File: src/rtl/framebuffer_readback_pkg.sv
// ---------------------------------------------------------------------------
// framebuffer_readback_pkg
// Framebuffer geometry and frame constants shared by control_module (which
// writes rows into port A) and framebuffer_readback (which reads them back).
// Contents:
//   ROW_WIDTH        - row-select width (32 rows)
//   BYTES_PER_ROW    - data bytes per row, a power of two
//   BYTE_INDEX_WIDTH - log2(BYTES_PER_ROW), low field of the port A address
//   FB_ADDR_WIDTH    - port A address width = {row, byte_index}
//   HEADER_BYTE      - ASCII 'L', first character of every readback frame
//   LAST_BYTE_INDEX  - byte index of the final data byte in a row
//   rowToByte()      - zero-extends a row number into the frame's row byte
// ---------------------------------------------------------------------------
package framebuffer_readback_pkg;

    localparam int unsigned ROW_WIDTH        = 5;
    localparam int unsigned BYTES_PER_ROW    = 128;
    localparam int unsigned BYTE_INDEX_WIDTH = $clog2(BYTES_PER_ROW);
    localparam int unsigned FB_ADDR_WIDTH    = 12;

    localparam logic [7:0] HEADER_BYTE = 8'h4C;

    localparam logic [BYTE_INDEX_WIDTH-1:0] LAST_BYTE_INDEX =
        BYTE_INDEX_WIDTH'(BYTES_PER_ROW - 1);

    // The row byte on the wire is the row number padded with zeros on top.
    function automatic logic [7:0] rowToByte(input logic [ROW_WIDTH-1:0] row);
        return {{(8 - ROW_WIDTH){1'b0}}, row};
    endfunction

endpackage

File: src/rtl/framebuffer_readback_uart_tx_byte.sv
// ---------------------------------------------------------------------------
// uart_tx_byte
// Sends one 8N1 character: start bit 0, eight data bits LSB-first, stop bit 1,
// each bit held for exactly UART_TICKS_PER_BIT clock cycles.
// Ports:
//   clk_in   - system clock
//   reset    - synchronous, active-high; line returns high immediately
//   data     - byte to send, taken on an accepted load
//   load     - start a character; ignored while tx_busy is high
//   tx_out   - serial line, idles high
//   tx_busy  - high while a character is on the line
//   tx_done  - one-cycle pulse once the stop bit has been fully held
// ---------------------------------------------------------------------------
module uart_tx_byte #(
    parameter int unsigned                         UART_TICKS_PER_BIT_WIDTH = 9,
    parameter logic [UART_TICKS_PER_BIT_WIDTH-1:0] UART_TICKS_PER_BIT       = 9'd434
) (
    input  logic       clk_in,
    input  logic       reset,
    input  logic [7:0] data,
    input  logic       load,
    output logic       tx_out,
    output logic       tx_busy,
    output logic       tx_done
);

    localparam logic [UART_TICKS_PER_BIT_WIDTH-1:0] LAST_TICK =
        UART_TICKS_PER_BIT_WIDTH'(UART_TICKS_PER_BIT - 1);

    logic [9:0]                          frame_q;
    logic [3:0]                          bitCount_q;
    logic [UART_TICKS_PER_BIT_WIDTH-1:0] tickCount_q;
    logic                                busy_q;
    logic                                done_q;

    // The whole character (stop, data, start) sits in one shift register and
    // the line is always its LSB. Ones are shifted in from the top, so after
    // the stop bit the line simply stays high with no extra idle logic.
    // Bit index 9 is the stop bit; when its last tick expires the character
    // is complete and tx_done pulses for a single cycle.
    always_ff @(posedge clk_in) begin
        if (reset) begin
            frame_q     <= '1;
            bitCount_q  <= '0;
            tickCount_q <= '0;
            busy_q      <= 1'b0;
            done_q      <= 1'b0;
        end else begin
            done_q <= 1'b0;
            if (!busy_q) begin
                if (load) begin
                    frame_q     <= {1'b1, data, 1'b0};
                    bitCount_q  <= '0;
                    tickCount_q <= '0;
                    busy_q      <= 1'b1;
                end
            end else if (tickCount_q == LAST_TICK) begin
                tickCount_q <= '0;
                if (bitCount_q == 4'd9) begin
                    busy_q <= 1'b0;
                    done_q <= 1'b1;
                end else begin
                    frame_q    <= {1'b1, frame_q[9:1]};
                    bitCount_q <= bitCount_q + 4'd1;
                end
            end else begin
                tickCount_q <= tickCount_q + 1'b1;
            end
        end
    end

    assign tx_out  = frame_q[0];
    assign tx_busy = busy_q;
    assign tx_done = done_q;

endmodule

File: src/rtl/framebuffer_readback.sv
// ---------------------------------------------------------------------------
// framebuffer_readback
// Reads one 128-byte framebuffer row through port A and streams it out as a
// UART frame: header 'L', the row number, then the 128 data bytes in order.
// Ports:
//   clk_in         - system clock (shared with control_module)
//   reset          - synchronous, active-high; aborts any frame in progress
//   start          - one-cycle request, only honoured when idle
//   row_select     - row to dump, latched when start is accepted
//   ram_address    - port A address {row, byte_index}
//   ram_clk_enable - port A read strobe, one cycle per data byte
//   ram_data_in    - port A read data, valid one cycle after the strobe
//   tx_out         - UART line, idles high
//   busy           - high from the cycle after an accepted start until done
//   done           - one-cycle pulse after the final stop bit
// ---------------------------------------------------------------------------
module framebuffer_readback
    import framebuffer_readback_pkg::*;
#(
    parameter int unsigned                         UART_TICKS_PER_BIT_WIDTH = 9,
    parameter logic [UART_TICKS_PER_BIT_WIDTH-1:0] UART_TICKS_PER_BIT       = 9'd434
) (
    input  logic                     clk_in,
    input  logic                     reset,
    input  logic                     start,
    input  logic [ROW_WIDTH-1:0]     row_select,
    output logic [FB_ADDR_WIDTH-1:0] ram_address,
    output logic                     ram_clk_enable,
    input  logic [7:0]               ram_data_in,
    output logic                     tx_out,
    output logic                     busy,
    output logic                     done
);

    typedef enum logic [2:0] {
        S_IDLE,
        S_HDR,
        S_ROW,
        S_FETCH,
        S_WAIT,
        S_LOAD,
        S_SEND,
        S_DONE
    } state_e;

    state_e                      state_q;
    state_e                      return_q;
    logic [ROW_WIDTH-1:0]        row_q;
    logic [BYTE_INDEX_WIDTH-1:0] byteIndex_q;
    logic                        dataSent_q;
    logic [7:0]                  fetched_q;
    logic [FB_ADDR_WIDTH-1:0]    ramAddress_q;
    logic                        ramEnable_q;
    logic                        busy_q;
    logic                        done_q;

    logic [BYTE_INDEX_WIDTH-1:0] nextIndex_d;
    logic                        txLoad;
    logic [7:0]                  txData;
    logic                        txBusy;
    logic                        txDone;

    // The row byte is followed by data byte 0, and every data byte by the
    // next one; dataSent_q tells those two cases apart when leaving SEND.
    assign nextIndex_d = dataSent_q ? byteIndex_q + 1'b1 : byteIndex_q;

    // The transmitter is loaded straight from the state so a character starts
    // on the very next edge, which keeps the inter-byte gap within 4 cycles.
    always_comb begin
        txLoad = 1'b0;
        txData = fetched_q;
        unique case (state_q)
            S_HDR: begin
                txLoad = 1'b1;
                txData = HEADER_BYTE;
            end
            S_ROW: begin
                txLoad = 1'b1;
                txData = rowToByte(row_q);
            end
            S_LOAD: begin
                txLoad = 1'b1;
            end
            default: begin
                txLoad = 1'b0;
            end
        endcase
    end

    // Frame sequencer. SEND always waits for the character to finish and then
    // jumps to return_q. The RAM strobe and address are set on the edge into
    // FETCH so the strobe is high for that single cycle only, leaving port A
    // free for the arbiter everywhere else. The read data is captured at the
    // end of WAIT, the one cycle it is guaranteed valid, and handed to the
    // transmitter in LOAD.
    always_ff @(posedge clk_in) begin
        if (reset) begin
            state_q      <= S_IDLE;
            return_q     <= S_IDLE;
            row_q        <= '0;
            byteIndex_q  <= '0;
            dataSent_q   <= 1'b0;
            fetched_q    <= '0;
            ramAddress_q <= '0;
            ramEnable_q  <= 1'b0;
            busy_q       <= 1'b0;
            done_q       <= 1'b0;
        end else begin
            ramEnable_q <= 1'b0;
            done_q      <= 1'b0;
            unique case (state_q)
                S_IDLE: begin
                    if (start) begin
                        row_q       <= row_select;
                        byteIndex_q <= '0;
                        dataSent_q  <= 1'b0;
                        busy_q      <= 1'b1;
                        state_q     <= S_HDR;
                    end
                end
                S_HDR: begin
                    return_q <= S_ROW;
                    state_q  <= S_SEND;
                end
                S_ROW: begin
                    return_q <= S_FETCH;
                    state_q  <= S_SEND;
                end
                S_FETCH: begin
                    state_q <= S_WAIT;
                end
                S_WAIT: begin
                    fetched_q <= ram_data_in;
                    state_q   <= S_LOAD;
                end
                S_LOAD: begin
                    dataSent_q <= 1'b1;
                    return_q   <= (byteIndex_q == LAST_BYTE_INDEX) ? S_DONE : S_FETCH;
                    state_q    <= S_SEND;
                end
                S_SEND: begin
                    if (txDone && !txBusy) begin
                        if (return_q == S_DONE) begin
                            busy_q  <= 1'b0;
                            done_q  <= 1'b1;
                            state_q <= S_DONE;
                        end else if (return_q == S_FETCH) begin
                            byteIndex_q  <= nextIndex_d;
                            ramAddress_q <= {row_q, nextIndex_d};
                            ramEnable_q  <= 1'b1;
                            state_q      <= S_FETCH;
                        end else begin
                            state_q <= return_q;
                        end
                    end
                end
                S_DONE: begin
                    state_q <= S_IDLE;
                end
                default: begin
                    state_q <= S_IDLE;
                end
            endcase
        end
    end

    uart_tx_byte #(
        .UART_TICKS_PER_BIT_WIDTH(UART_TICKS_PER_BIT_WIDTH),
        .UART_TICKS_PER_BIT      (UART_TICKS_PER_BIT)
    ) u_tx (
        .clk_in (clk_in),
        .reset  (reset),
        .data   (txData),
        .load   (txLoad),
        .tx_out (tx_out),
        .tx_busy(txBusy),
        .tx_done(txDone)
    );

    assign ram_address    = ramAddress_q;
    assign ram_clk_enable = ramEnable_q;
    assign busy           = busy_q;
    assign done           = done_q;

endmodule

File: config.mk
export PLATFORM = ihp-sg13g2
export DESIGN_NAME = framebuffer_readback
export DESIGN_NICKNAME = d
export VERILOG_FILES = /design/src/rtl/framebuffer_readback_pkg.sv /design/src/rtl/framebuffer_readback_uart_tx_byte.sv /design/src/rtl/framebuffer_readback.sv
export SDC_FILE = /design/constraint.sdc
export NUM_CORES = 1
export LEC_CHECK = 0
export BUFFER_PORTS_ARGS = -buffer_cell sg13g2_buf_2
export CAP_MARGIN = 30
export CORE_ASPECT_RATIO = 0.9
export CORE_UTILIZATION = 40
export CTS_CLUSTER_SIZE = 8
export DETAILED_ROUTE_END_ITERATION = 10
export HOLD_SLACK_MARGIN = 0.06
export PLACE_DENSITY = 0.59
export SYNTH_ARGS = -nofsm -noshare
export SYNTH_HDL_FRONTEND = slang
export SYNTH_SLANG_ARGS = --single-unit
File: constraint.sdc
create_clock -name clk_in -period 2.5 [get_ports clk_in]
set_input_delay 0.5 -clock clk_in [delete_from_list [all_inputs] [get_ports clk_in]]
set_output_delay 0.5 -clock clk_in [all_outputs]
set_load 0.02 [all_outputs]
Yosys cells after proc, flatten, opt, wreduce, memory -nomap -nowiden. Index checks and enable logic that the tools add are counted.

Bits of input ports: 16. Word-level logic and storage cells: 99. Flip-flop bits (word level): 67.

Reductions and logical operators: 18. Mux-type cells: 39. Equal/unequal tests: 19. Add/subtract/negate cells: 3. Bitwise gates (word level): 5.

Operator list (count): 10-bit two-way mux (4); 7-bit two-way mux (5); 9-bit two-way mux (3); 3-bit case mux with 6 select lines (1); 4-bit two-way mux (4); 8-bit case mux with 2 select lines (1); 3-bit == test, second input constant (5); 3-bit two-way mux (5); 2-bit inequality test, second input constant (7); 7-bit case mux with 2 select lines (1); 1-bit two-way mux (12); 9-bit by 1-bit adder with 9-bit output, second input constant (1); 3-bit by 2-bit == test with 1-bit output, second input constant (3); 9-bit == test, second input constant (1); 3-bit case mux with 3 select lines (1); 3-bit OR reduction (3); 4-bit AND reduction (2); 7-bit by 1-bit adder with 7-bit output, second input constant (1); 7-bit == test, second input constant (1); 2-bit AND reduction (3); 2-bit nonzero test (3); 1-bit NOT (5); 5-bit AND reduction (1); 4-bit by 1-bit adder with 4-bit output, second input constant (1); 9 further kinds (10).

Logic depth before layout (Yosys ltp). Gate-level depths: netlist of run 1.

Word-level depth: 6. Gate-level depth with buffers: 7. Mapped depth without buffers: 5.

Cells and area by module. From an unflattened synthesis of run 1, not the netlist that was laid out.

Cell total of the unflattened synthesis: 423. Area total of the unflattened synthesis: 6596.7 µm².

By module, submodules not included: framebuffer_readback (cells an instance 258, times used 1, area each 3975.0 µm², seq. area each 2057.5 µm²); uart_tx_byte (cells an instance 165, times used 1, area each 2621.7 µm², seq. area each 1175.7 µm²).

Worst setup path after synthesis of run 1. No wires, ideal clock.

Path kind: input port to flip-flop. Start point: input port reset. End point: register u_tx.bitCount_q[2]. Stages: 5. Setup time: 0.128 ns. Arrival: 1.047 ns. Required time: 2.372 ns. Path slack: 1.325 ns. Path through: buf_1 nor2_1 nand4_1 or3_1 o21ai_1.

RTL lines: from (decl) (line framebuffer_readback.sv:24) `input logic reset,`; to (signal assigned) (line framebuffer_readback_uart_tx_byte.sv:64) `bitCount_q <= bitCount_q + 4'd1;`; to (decl) (line framebuffer_readback_uart_tx_byte.sv:31) `logic [3:0] bitCount_q;`.

Final worst setup path of run 1.
Start point: register state_q[1]. End point: register u_tx.frame_q[1].

Longest elaborated chain between the ends: 5. Elaborated cells between the ends (all ways): 10.

Ends and longest elaborated chain: from (decl) (line framebuffer_readback.sv:46) `state_e state_q;`; from (signal assigned) (line framebuffer_readback.sv:153) `state_q <= return_q;`; 3-bit == test, or another cell as far along (line framebuffer_readback.sv:72) `unique case (state_q)`; 3-bit OR reduction (no source line); 1-bit two-way mux (line framebuffer_readback.sv:72); 2-bit nonzero test (no source line); 3-bit AND reduction (no source line); to (signal assigned) (line framebuffer_readback_uart_tx_byte.sv:52) `frame_q <= {1'b1, data, 1'b0};`; to (signal assigned) (line framebuffer_readback_uart_tx_byte.sv:63) `frame_q <= {1'b1, frame_q[9:1]};`; to (decl) (line framebuffer_readback_uart_tx_byte.sv:30) `logic [9:0] frame_q;`.

Several ways; a longest one is shown, not always the timed one. The select of a mux whose other input is x is not followed. A chain may end at the register's enable or synchronous reset.

==> results of run 1 <==
==> power groups by stage <==
stage                     Clock, W  Sequential [W]  Combinational (W)
final                     0.000821         0.00175           0.000764
after global routing      0.000902         0.00176           0.000851
after CTS                 0.000847         0.00175           0.000760
after detailed placement         0         0.00176           0.000756
after global placement           0         0.00176           0.000755
after floorplan                  0         0.00172           0.000609
==> cell type report <==
class | count | area, um2
repair buffers | 57 | 470
inverters | 16 | 87.1
clock buffers | 17 | 392
flip-flops and latches | 66 | 3230
multi-input cells | 305 | 2890
tie cells | 66 | 479
clock inverters | 14 | 76.2
fillers | 958 | 8010
==> per-layer routing <==
metal	up-vias	global-route usage [%]	wire length (um)
Metal1	1661	-	-
Metal2	1377	15.1	5850
Metal3	38	11.4	5890
Metal4	0	0	176
Metal5	-	0	0
==> worst register-to-register path: cells and delay by family, from the launching register on <==
family	cells	stage delay, ps
buffers and inverters	3	550
multiplexers	1	210
AO/OA/AOI/OAI	2	340
AND/OR/NAND/NOR	2	250
flip-flops	1	190
==> synthesized netlist by cell type (all sizes together) <==
library cell / instances / area [um2]
a21o: 8 / 102
a21oi: 55 / 499
a221oi: 5 / 72.6
a22oi: 8 / 86.8
and2: 13 / 118
and3: 1 / 12.7
and4: 3 / 43.5
buf: 26 / 227
dfrbpq: 66 / 3230
inv: 16 / 87.1
mux2: 6 / 109
nand2: 55 / 399
nand2b: 7 / 68.9
nand3: 10 / 90.7
nand3b: 7 / 88.9
nand4: 10 / 109
nor2: 34 / 250
nor2b: 8 / 79.8
nor3: 16 / 160
nor4: 2 / 21.8
o21ai: 36 / 327
or2: 8 / 72.6
or3: 6 / 76.2
tiehi: 1 / 7.26
xnor2: 6 / 87.1
xor2: 1 / 14.5
==> path summary, 6_finish.rpt <==
path | slack, ps | to | from | cells after the start
max | 840 | u_tx.frame_q[1]$_SDFFE_PP1P_ | state_q[1]$_SDFFE_PP0P_ | 8
min | 300 | ram_address[9]$_SDFFE_PP0P_ | ram_address[9]$_SDFFE_PP0P_ | 2
max reg2reg | 840 | u_tx.frame_q[1]$_SDFFE_PP1P_ | state_q[1]$_SDFFE_PP0P_ | 8
min reg2reg | 300 | ram_address[9]$_SDFFE_PP0P_ | ram_address[9]$_SDFFE_PP0P_ | 2
==> registers in the layout (all words and copies together), names as in the netlist <==
name and count:
busy 1, byteIndex_q 7, dataSent_q 1, done 1
fetched_q 8, ram_address 12, ram_clk_enable 1, return_q 3
row_q 5, state_q 3, u_tx.bitCount_q 4, u_tx.frame_q 9
u_tx.tickCount_q 9, u_tx.tx_busy 1, u_tx.tx_done 1
==> cells by family (layout without fill, tap and decap cells) <==
group	after synthesis	in the layout	synth area share (%)
xor+xnor	7	7	1.58
flops	66	66	50.2
buf+inv	42	104	4.87
simple gates	180	180	24.7
compound gates	112	112	16.9
other cells	1	66	0.113
mux	6	6	1.69
==> through the flow <==
step / worst slack [ps] / cell area [um2] / std cells
finish: 837 / 7630 / 541
global placement: 925 / 7160 / 510
floorplan: 1320 / 6910 / 479
detailed placement: 887 / 7160 / 510
global route: 703 / 7630 / 541
CTS: 869 / 7630 / 541
==> flow_summary.yaml, run 1 <==
routing:
  num_vias: 3076
  antenna_left: 0
  wl_per_cell_um: 22.0
  vias_per_cell: 5.69
  drt_iter0_markers: 107
  drcViolationCount: 0
  drt-total-wl_mm: 11.9
  drtPass1Iterations: 4
timing:
  fin_skew_ps: 3.20
  whs_ps: 297
  timing.final.crit_period_ps: 1660
  tightest_slew_ps: 441
  setup_viol_count_final: 0
  rsz0062_at_grt: "no"
  slew_viol_final: 0
  timing.slew.headroom_pct: 82.4
  fin_crit_sh_pct: 66.5
  max_freq_mhz: 601
  hold_viol: 0
  finalSetupTns_ps: 0
  drv_fanout: 1
floorplanning:
  die_x_um: 169
  row_count: 31
  taps: 0
  core_area_mm2: 0.0156
  die-area_mm2: 0.0262
  num_io_pins: 32
  die_h_um: 155
  start_util_pct: 41.2
flow_run:
  cap_viol_max_count: 0
critical_path:
  worstPathRequired_ps: 2720
  worst_setup_path_start_kind: "register"
  critical_path_class: "register to register"
  crit_slowest_cell: "buf_1"
  crit_path_frequent_cell: "buf_1"
  slowest_delay_ps: 210
  cp_max_fo: 8
  end_kind: "register"
  crit_path_cell_trace: "buf_1, buf_1, nor2b_2, a21oi_1, a21o_1, nand2b_2, buf_1, mux2_1"
  path_buf_inv: 3
  cpLargestDelayFamily: "buffers and inverters"
  worstPathArrival_ps: 1880
synth:
  synth_area_per_cell_um2: 15.6
  yosysWarnings: 1
  yosys.cell_types.count: 32
  synth-seq-cells: 66
  ys_seq_area_share_pct: 50.2
  syn_inst: 414
  synthesis.area_mm2: 0.00644
pwr:
  p_clk_share_pct: 24.6
  sw_frac_of_total_pct: 26.7
  seqPwrFrac_pct: 52.4
  p_int_w: 0.00244
  power_switching_w: 0.000890
  power_frac_comb_pct: 22.9
  vdd_drop_max_mv: 8.65
  leakage_nw: 525
  finalPower_w: 0.00333
  power.density_mw_per_mm2: 437
clocking:
  h-tree-depth: 4
  cts_setup_buffers: 0
  clkLatencyLatePin_ps: 340
  cts_resized: 0
  clk_pin_slew_ps: 30
  hold_buffers: 0
  cts_tree: "done"
  cts.sink_count: 66
  cts.path.max_buffers: 2
  cts_buffers: 17
  root_buffer: "buf_4"
placed_design:
  dp_hpwl_mm: 9.12
  gp_congestion: 0.499
  portBuffers: 31
finish:
  finalNetCount: 545
  antenna_cells: 0
  post-route-util_pct: 48.8
  final_cell_mix: "66 x dfrbpq_1, 66 x tiehi, 55 x nand2_1, 55 x a21oi_1, 36 x o21ai_1"
  area.growth.synth_to_final_pct: 18.4
  final_layout_size_suffix_gt1_share_pct: 10.2
status:
  violations: "fanout limit"
  status: "complete, but fails checks"
global_routing:
  grt_pass1_vias: 3178
  grt_overflow: 0
  grt_max_degree: 17
  grt_usage_pct: 6.53
  grt_pass1_wl_mm: 19.4
  antenna_found_initial: 0
hold_path:
  worstHoldPathType: "register to register"
(Power assumes the default switching activity.)
==> run 2, diff against run 1 <==
--- a/config.mk
+++ b/config.mk
@@ -12,7 +12,7 @@
 export CTS_CLUSTER_SIZE = 8
 export DETAILED_ROUTE_END_ITERATION = 10
 export HOLD_SLACK_MARGIN = 0.06
-export PLACE_DENSITY = 0.59
+export PLACE_DENSITY = 0.62
 export SYNTH_ARGS = -nofsm -noshare
 export SYNTH_HDL_FRONTEND = slang
 export SYNTH_SLANG_ARGS = --single-unit
==> constraint.sdc (replaced) <==
create_clock -name clk_in -period 1.4 [get_ports clk_in]
set_input_delay 0.28 -clock clk_in [delete_from_list [all_inputs] [get_ports clk_in]]
set_output_delay 0.28 -clock clk_in [all_outputs]
set_load 0.02 [all_outputs]
==> run 2 against run 1 <==
The flow still finishes with violations (fanout limit). Register-to-register slack worse by 680 ps. Cell area increased by 1.8%. Hold slack worse by 180 ps. Sequential share of layout area down 0.73 points. Cell count grew 3.0%. Routed wire length decreased by 0.13%. Sequential power increased by 79%. Setup slack got worse by 680 ps. Critical path depth is 2 lower. Via count rose by 3.0%. Largest power group unchanged. Highest routed layer unchanged.
==> flow_summary.yaml, run 2 (same netlist as run 1, synthesis figures left out) <==
status:
  status: "complete, but fails checks"
  violations: "fanout limit"
clocking:
  cts_resized: 0
  clk_pin_slew_ps: 30
  h-tree-depth: 4
  root_buffer: "buf_4"
  hold_buffers: 0
  clkLatencyLatePin_ps: 330
  cts.path.max_buffers: 2
  cts_setup_buffers: 0
  cts_buffers: 17
  cts.sink_count: 66
  cts_tree: "done"
finish:
  antenna_cells: 0
  post-route-util_pct: 49.6
  finalNetCount: 561
  final_layout_size_suffix_gt1_share_pct: 11.1
  fin_cells: 557
  fillers: 937
  stdcell_area_mm2: 0.00776
  largest_register_ffs: 12
  area.growth.synth_to_final_pct: 20.4
  final_cell_mix: "66 x dfrbpq_1, 66 x tiehi, 55 x nand2_1, 55 x a21oi_1, 37 x buf_2"
pwr:
  leakage_nw: 520
  p_clk_share_pct: 24.3
  seqPwrFrac_pct: 52.1
  sw_frac_of_total_pct: 26.6
  power.density_mw_per_mm2: 776
  power_frac_comb_pct: 23.6
  p_int_w: 0.00442
  power_switching_w: 0.00160
  finalPower_w: 0.00602
  vdd_drop_max_mv: 5.79
timing:
  fin_skew_ps: 4.88
  fin_crit_sh_pct: 88.8
  setup_viol_count_final: 0
  slew_viol_final: 0
  rsz0062_at_grt: "no"
  hold_viol: 0
  timing.slew.headroom_pct: 87.0
  tightest_slew_ps: 327
  timing.final.crit_period_ps: 1240
  finalSetupTns_ps: 0
  max_freq_mhz: 804
  drv_fanout: 1
placed_design:
  placed_cells: 526
  portBuffers: 31
  gp_congestion: 0.501
  dp_hpwl_mm: 9.19
  placedInstanceArea_mm2: 0.00729
floorplanning:
  row_count: 31
  num_io_pins: 32
  die_h_um: 155
  start_util_pct: 41.2
  core_area_mm2: 0.0156
  die_x_um: 169
  taps: 0
  die-area_mm2: 0.0262
routing:
  drcViolationCount: 0
  drt_iter0_markers: 141
  num_vias: 3168
  antenna_left: 0
  vias_per_cell: 5.69
  drt-total-wl_mm: 11.9
  wl_per_cell_um: 21.4
  wl_metal3_mm: 5.94
  drtPass1Iterations: 4
  wl_metal4_um: 154
  wl_metal2_mm: 5.81
critical_path:
  worstPathArrival_ps: 1460
  worst_setup_path_start_kind: "register"
  worstPathRequired_ps: 1620
  critical_path_class: "register to register"
  end_kind: "register"
  cp_max_fo: 6
flow_run:
  cap_viol_max_count: 0
global_routing:
  grt_overflow: 0
  grt_pass1_vias: 3244
  grt_max_degree: 17
  antenna_found_initial: 0
  grt_pass1_wl_mm: 19.7
  grt_usage_pct: 6.54
hold_path:
  worstHoldPathType: "input pin to register"
[run 2: cell types whose count changed in the layout (fill, tap and decap cells not counted), sizes merged]
| cell | delta |
|---|---|
| buf | +16 |
[run 2: worst paths after layout]
path                                     from                           end  slack [ps]  cells after the start
max          u_tx.tickCount_q[0]$_SDFFE_PP0P_  u_tx.frame_q[5]$_SDFFE_PP1P_         160                      6
min                            ram_data_in[3]     fetched_q[3]$_SDFFE_PP0P_         110                      3
max reg2reg  u_tx.tickCount_q[0]$_SDFFE_PP0P_  u_tx.frame_q[5]$_SDFFE_PP1P_         160                      6
min reg2reg      ram_address[11]$_SDFFE_PP0P_  ram_address[11]$_SDFFE_PP0P_         300                      2
[run 2: metal layers]
metal,share of wire [%],vias to the layer above,GRT usage [%]
Metal2,49,1422,14.8
Metal3,50,52,11.7
Metal5,0,-,0
Metal4,1.3,0,0
Metal1,-,1694,-
[run 2: layout make-up]
type	count	area (um2)	area share (%)
flip-flops and latches	66	3230	41.7
multi-input cells	305	2890	37.2
repair buffers	73	604	7.79
tie cells	66	479	6.17
clock buffers	17	392	5.05
inverters	16	87.1	1.12
clock inverters	14	76.2	0.982
[run 2: critical path, cell delays in order (launching register included)]
cell	delay (ps)
dfrbpq_1	220
nor2b_2	150
nand4_1	190
o21ai_1	180
nand2b_2	120
buf_4	130
mux2_1	130
[run 2: power groups by stage]
| stage | combinational (W) | clock (W) | sequential [W] |
|---|---|---|---|
| after floorplan | 0.00109 | 0 | 0.00308 |
| after global placement | 0.00139 | 0 | 0.00316 |
| after detailed placement | 0.00141 | 0 | 0.00316 |
| after CTS | 0.00142 | 0.00150 | 0.00313 |
| after global routing | 0.00157 | 0.00158 | 0.00316 |
| final | 0.00142 | 0.00146 | 0.00313 |
[run 2: stage by stage]
stage	hold WS, ps	setup slack, ps
2_1_floorplan	276	289
3_3_place_gp	295	187
3_5_place_dp	295	182
4_1_cts	95.5	169
5_1_grt	79.0	45.7
6_report	112	156
==> run 3, diff against run 2 <==
--- a/config.mk
+++ b/config.mk
@@ -7,12 +7,14 @@
 export LEC_CHECK = 0
 export BUFFER_PORTS_ARGS = -buffer_cell sg13g2_buf_2
 export CAP_MARGIN = 30
+export CELL_PAD_IN_SITES_DETAIL_PLACEMENT = 1
+export CELL_PAD_IN_SITES_GLOBAL_PLACEMENT = 1
 export CORE_ASPECT_RATIO = 0.9
 export CORE_UTILIZATION = 40
 export CTS_CLUSTER_SIZE = 8
 export DETAILED_ROUTE_END_ITERATION = 10
 export HOLD_SLACK_MARGIN = 0.06
-export PLACE_DENSITY = 0.62
+export PLACE_DENSITY = 0.71
 export SYNTH_ARGS = -nofsm -noshare
 export SYNTH_HDL_FRONTEND = slang
 export SYNTH_SLANG_ARGS = --single-unit
==> constraint.sdc (replaced) <==
create_clock -name clk_in -period 1.6 [get_ports clk_in]
set_input_delay 0.32 -clock clk_in [delete_from_list [all_inputs] [get_ports clk_in]]
set_output_delay 0.32 -clock clk_in [all_outputs]
set_load 0.02 [all_outputs]
==> run 3 against run 2 <==
The run still ends with fanout limit unresolved. Clock-buffer cell count is the same. Via count shrank 1.9%. Total power shrank 13%. Register-to-register slack is essentially flat. Sequential share of layout area grew 0.41 points. Critical endpoint is now u_tx.frame_q[1]$_SDFFE_PP1P_. Highest routed layer unchanged. Critical path depth is the same. Routed wire length grew 10%. Maximum frequency shrank 14%. Sequential cell count is the same. Setup slack gained 3.9 ps. Non-clock buffer count shrank 8.
==> flow_summary.yaml, run 3 (same netlist as run 1, synthesis figures left out) <==
status:
  status: "complete, but fails checks"
  violations: "fanout limit"
finish:
  area.growth.synth_to_final_pct: 19.3
  largest_register_ffs: 12
  ff_latch_area_mm2: 0.00323
  finalNetCount: 553
  fillers: 1114
  post-route-util_pct: 49.1
  antenna_cells: 0
  multi_input_area_mm2: 0.00289
  final_layout_size_suffix_gt1_share_pct: 10.0
  final_cell_mix: "66 x dfrbpq_1, 66 x tiehi, 55 x nand2_1, 55 x a21oi_1, 36 x o21ai_1"
clocking:
  cts_buffers: 17
  clkLatencyLatePin_ps: 340
  cts.path.max_buffers: 2
  root_buffer: "buf_4"
  h-tree-depth: 4
  cts_resized: 0
  cts.sink_count: 66
  hold_buffers: 0
  cts_setup_buffers: 0
  clk_pin_slew_ps: 30
  cts_tree: "done"
floorplanning:
  num_io_pins: 32
  taps: 0
  start_util_pct: 41.2
  die_x_um: 169
  die-area_mm2: 0.0262
  core_area_mm2: 0.0156
  die_h_um: 155
  row_count: 31
critical_path:
  crit_cells: 6
  crit_slowest_cell: "o21ai_1"
  cpLargestDelayFamily: "simple AND/OR/NAND/NOR gates"
  end_kind: "register"
  cp_max_fo: 8
  critPathLaunch: "u_tx.tickCount_q[0]$_SDFFE_PP0P_"
  critical_path_class: "register to register"
  worst_setup_path_start_kind: "register"
  worstPathArrival_ps: 1660
  ff2ff_setup_slack_ps: 160
  reg2regPathDepth: 6
  crit_path_cell_trace: "nor2b_2, nand4_1, o21ai_1, nand2b_2, buf_1, mux2_1"
  path_buf_inv: 1
  slowest_delay_ps: 280
  timing.rr.start: "u_tx.tickCount_q[0]$_SDFFE_PP0P_"
  r2r-end: "u_tx.frame_q[1]$_SDFFE_PP1P_"
  worstPathRequired_ps: 1820
  endpoint: "u_tx.frame_q[1]$_SDFFE_PP1P_"
global_routing:
  grt_usage_pct: 7.22
  grt_overflow: 0
  grt_pass1_wl_mm: 21.3
  grt_max_degree: 17
  grt_pass1_vias: 3344
  antenna_found_initial: 0
placed_design:
  gp_congestion: 0.482
  portBuffers: 31
  dp_hpwl_mm: 10.3
timing:
  hold_viol: 0
  fin_crit_sh_pct: 90.0
  timing.final.crit_period_ps: 1440
  timing.slew.headroom_pct: 84.7
  max_freq_mhz: 694
  rsz0062_at_grt: "no"
  fin_skew_ps: 5.27
  setup_viol_count_final: 0
  drv_fanout: 1
  tightest_slew_ps: 385
  finalSetupTns_ps: 0
  slew_viol_final: 0
pwr:
  leakage_nw: 476
  vdd_drop_max_mv: 8.84
  power.density_mw_per_mm2: 683
routing:
  wl_metal4_um: 115
  drt-total-wl_mm: 13.1
  drt_iter0_markers: 152
  num_vias: 3108
  antenna_left: 0
  drtPass1Iterations: 4
  wl_metal3_mm: 6.10
  wl_metal2_mm: 6.91
  vias_per_cell: 5.66
  top_layer: "Metal4"
  drcViolationCount: 0
  wl_per_cell_um: 23.9
hold_path:
  worstHoldPathCells: 3
  worstHoldPathType: "input pin to register"
flow_run:
  cap_viol_max_count: 0
[run 3: worst min-delay path by stage]
| stage | endpoint | start | slack [ps] |
|---|---|---|---|
| 6_report | fetched_q[0]$_SDFFE_PP0P_ | ram_data_in[0] | 150 |
| 5_1_grt | row_q[3]$_SDFFE_PP0P_ | row_select[3] | 120 |
| 4_1_cts | row_q[3]$_SDFFE_PP0P_ | row_select[3] | 140 |
| 3_5_place_dp | ram_address[11]$_SDFFE_PP0P_ | ram_address[11]$_SDFFE_PP0P_ | 290 |
| 3_3_place_gp | ram_address[9]$_SDFFE_PP0P_ | ram_address[9]$_SDFFE_PP0P_ | 290 |
| 2_1_floorplan | done$_SDFF_PP0_ | return_q[1]$_SDFFE_PP0P_ | 280 |
[run 3: worst min-delay path: stages]
cell and delay, ps:
buf_2 60, nand2_1 30, a21oi_1 50
[run 3: through the flow]
stage,worst slack [ps],instance area (um2),cells,total power [W],hold WS [ps]
2_1_floorplan,489,6910,479,0.00364,276
3_3_place_gp,233,7220,518,0.00393,289
3_5_place_dp,176,7220,518,0.00397,294
4_1_cts,159,7680,549,0.00527,137
5_1_grt,41.4,7680,549,0.00553,123
6_report,160,7680,549,0.00525,153
[run 3: layout make-up]
cell class,count,share of cell area [%]
sequential,66,42.1
tie,66,6.23
clock buffer,17,5.10
inverter,16,1.13
multi-input combinational,305,37.6
timing repair buffer,65,6.87
clock inverter,14,0.992
[run 3: power by group]
part           switching, W  total (W)  internal [W]
Combinational      0.000739    0.00120      0.000460
Clock              0.000506    0.00129      0.000780
Sequential         0.000174    0.00276       0.00259
Total               0.00142    0.00525       0.00383
[run 3: per-layer routing]
layer	track usage, %	up-vias
Metal1	-	1674
Metal5	0	-
Metal4	0	0
Metal3	11.7	33
Metal2	17.9	1401
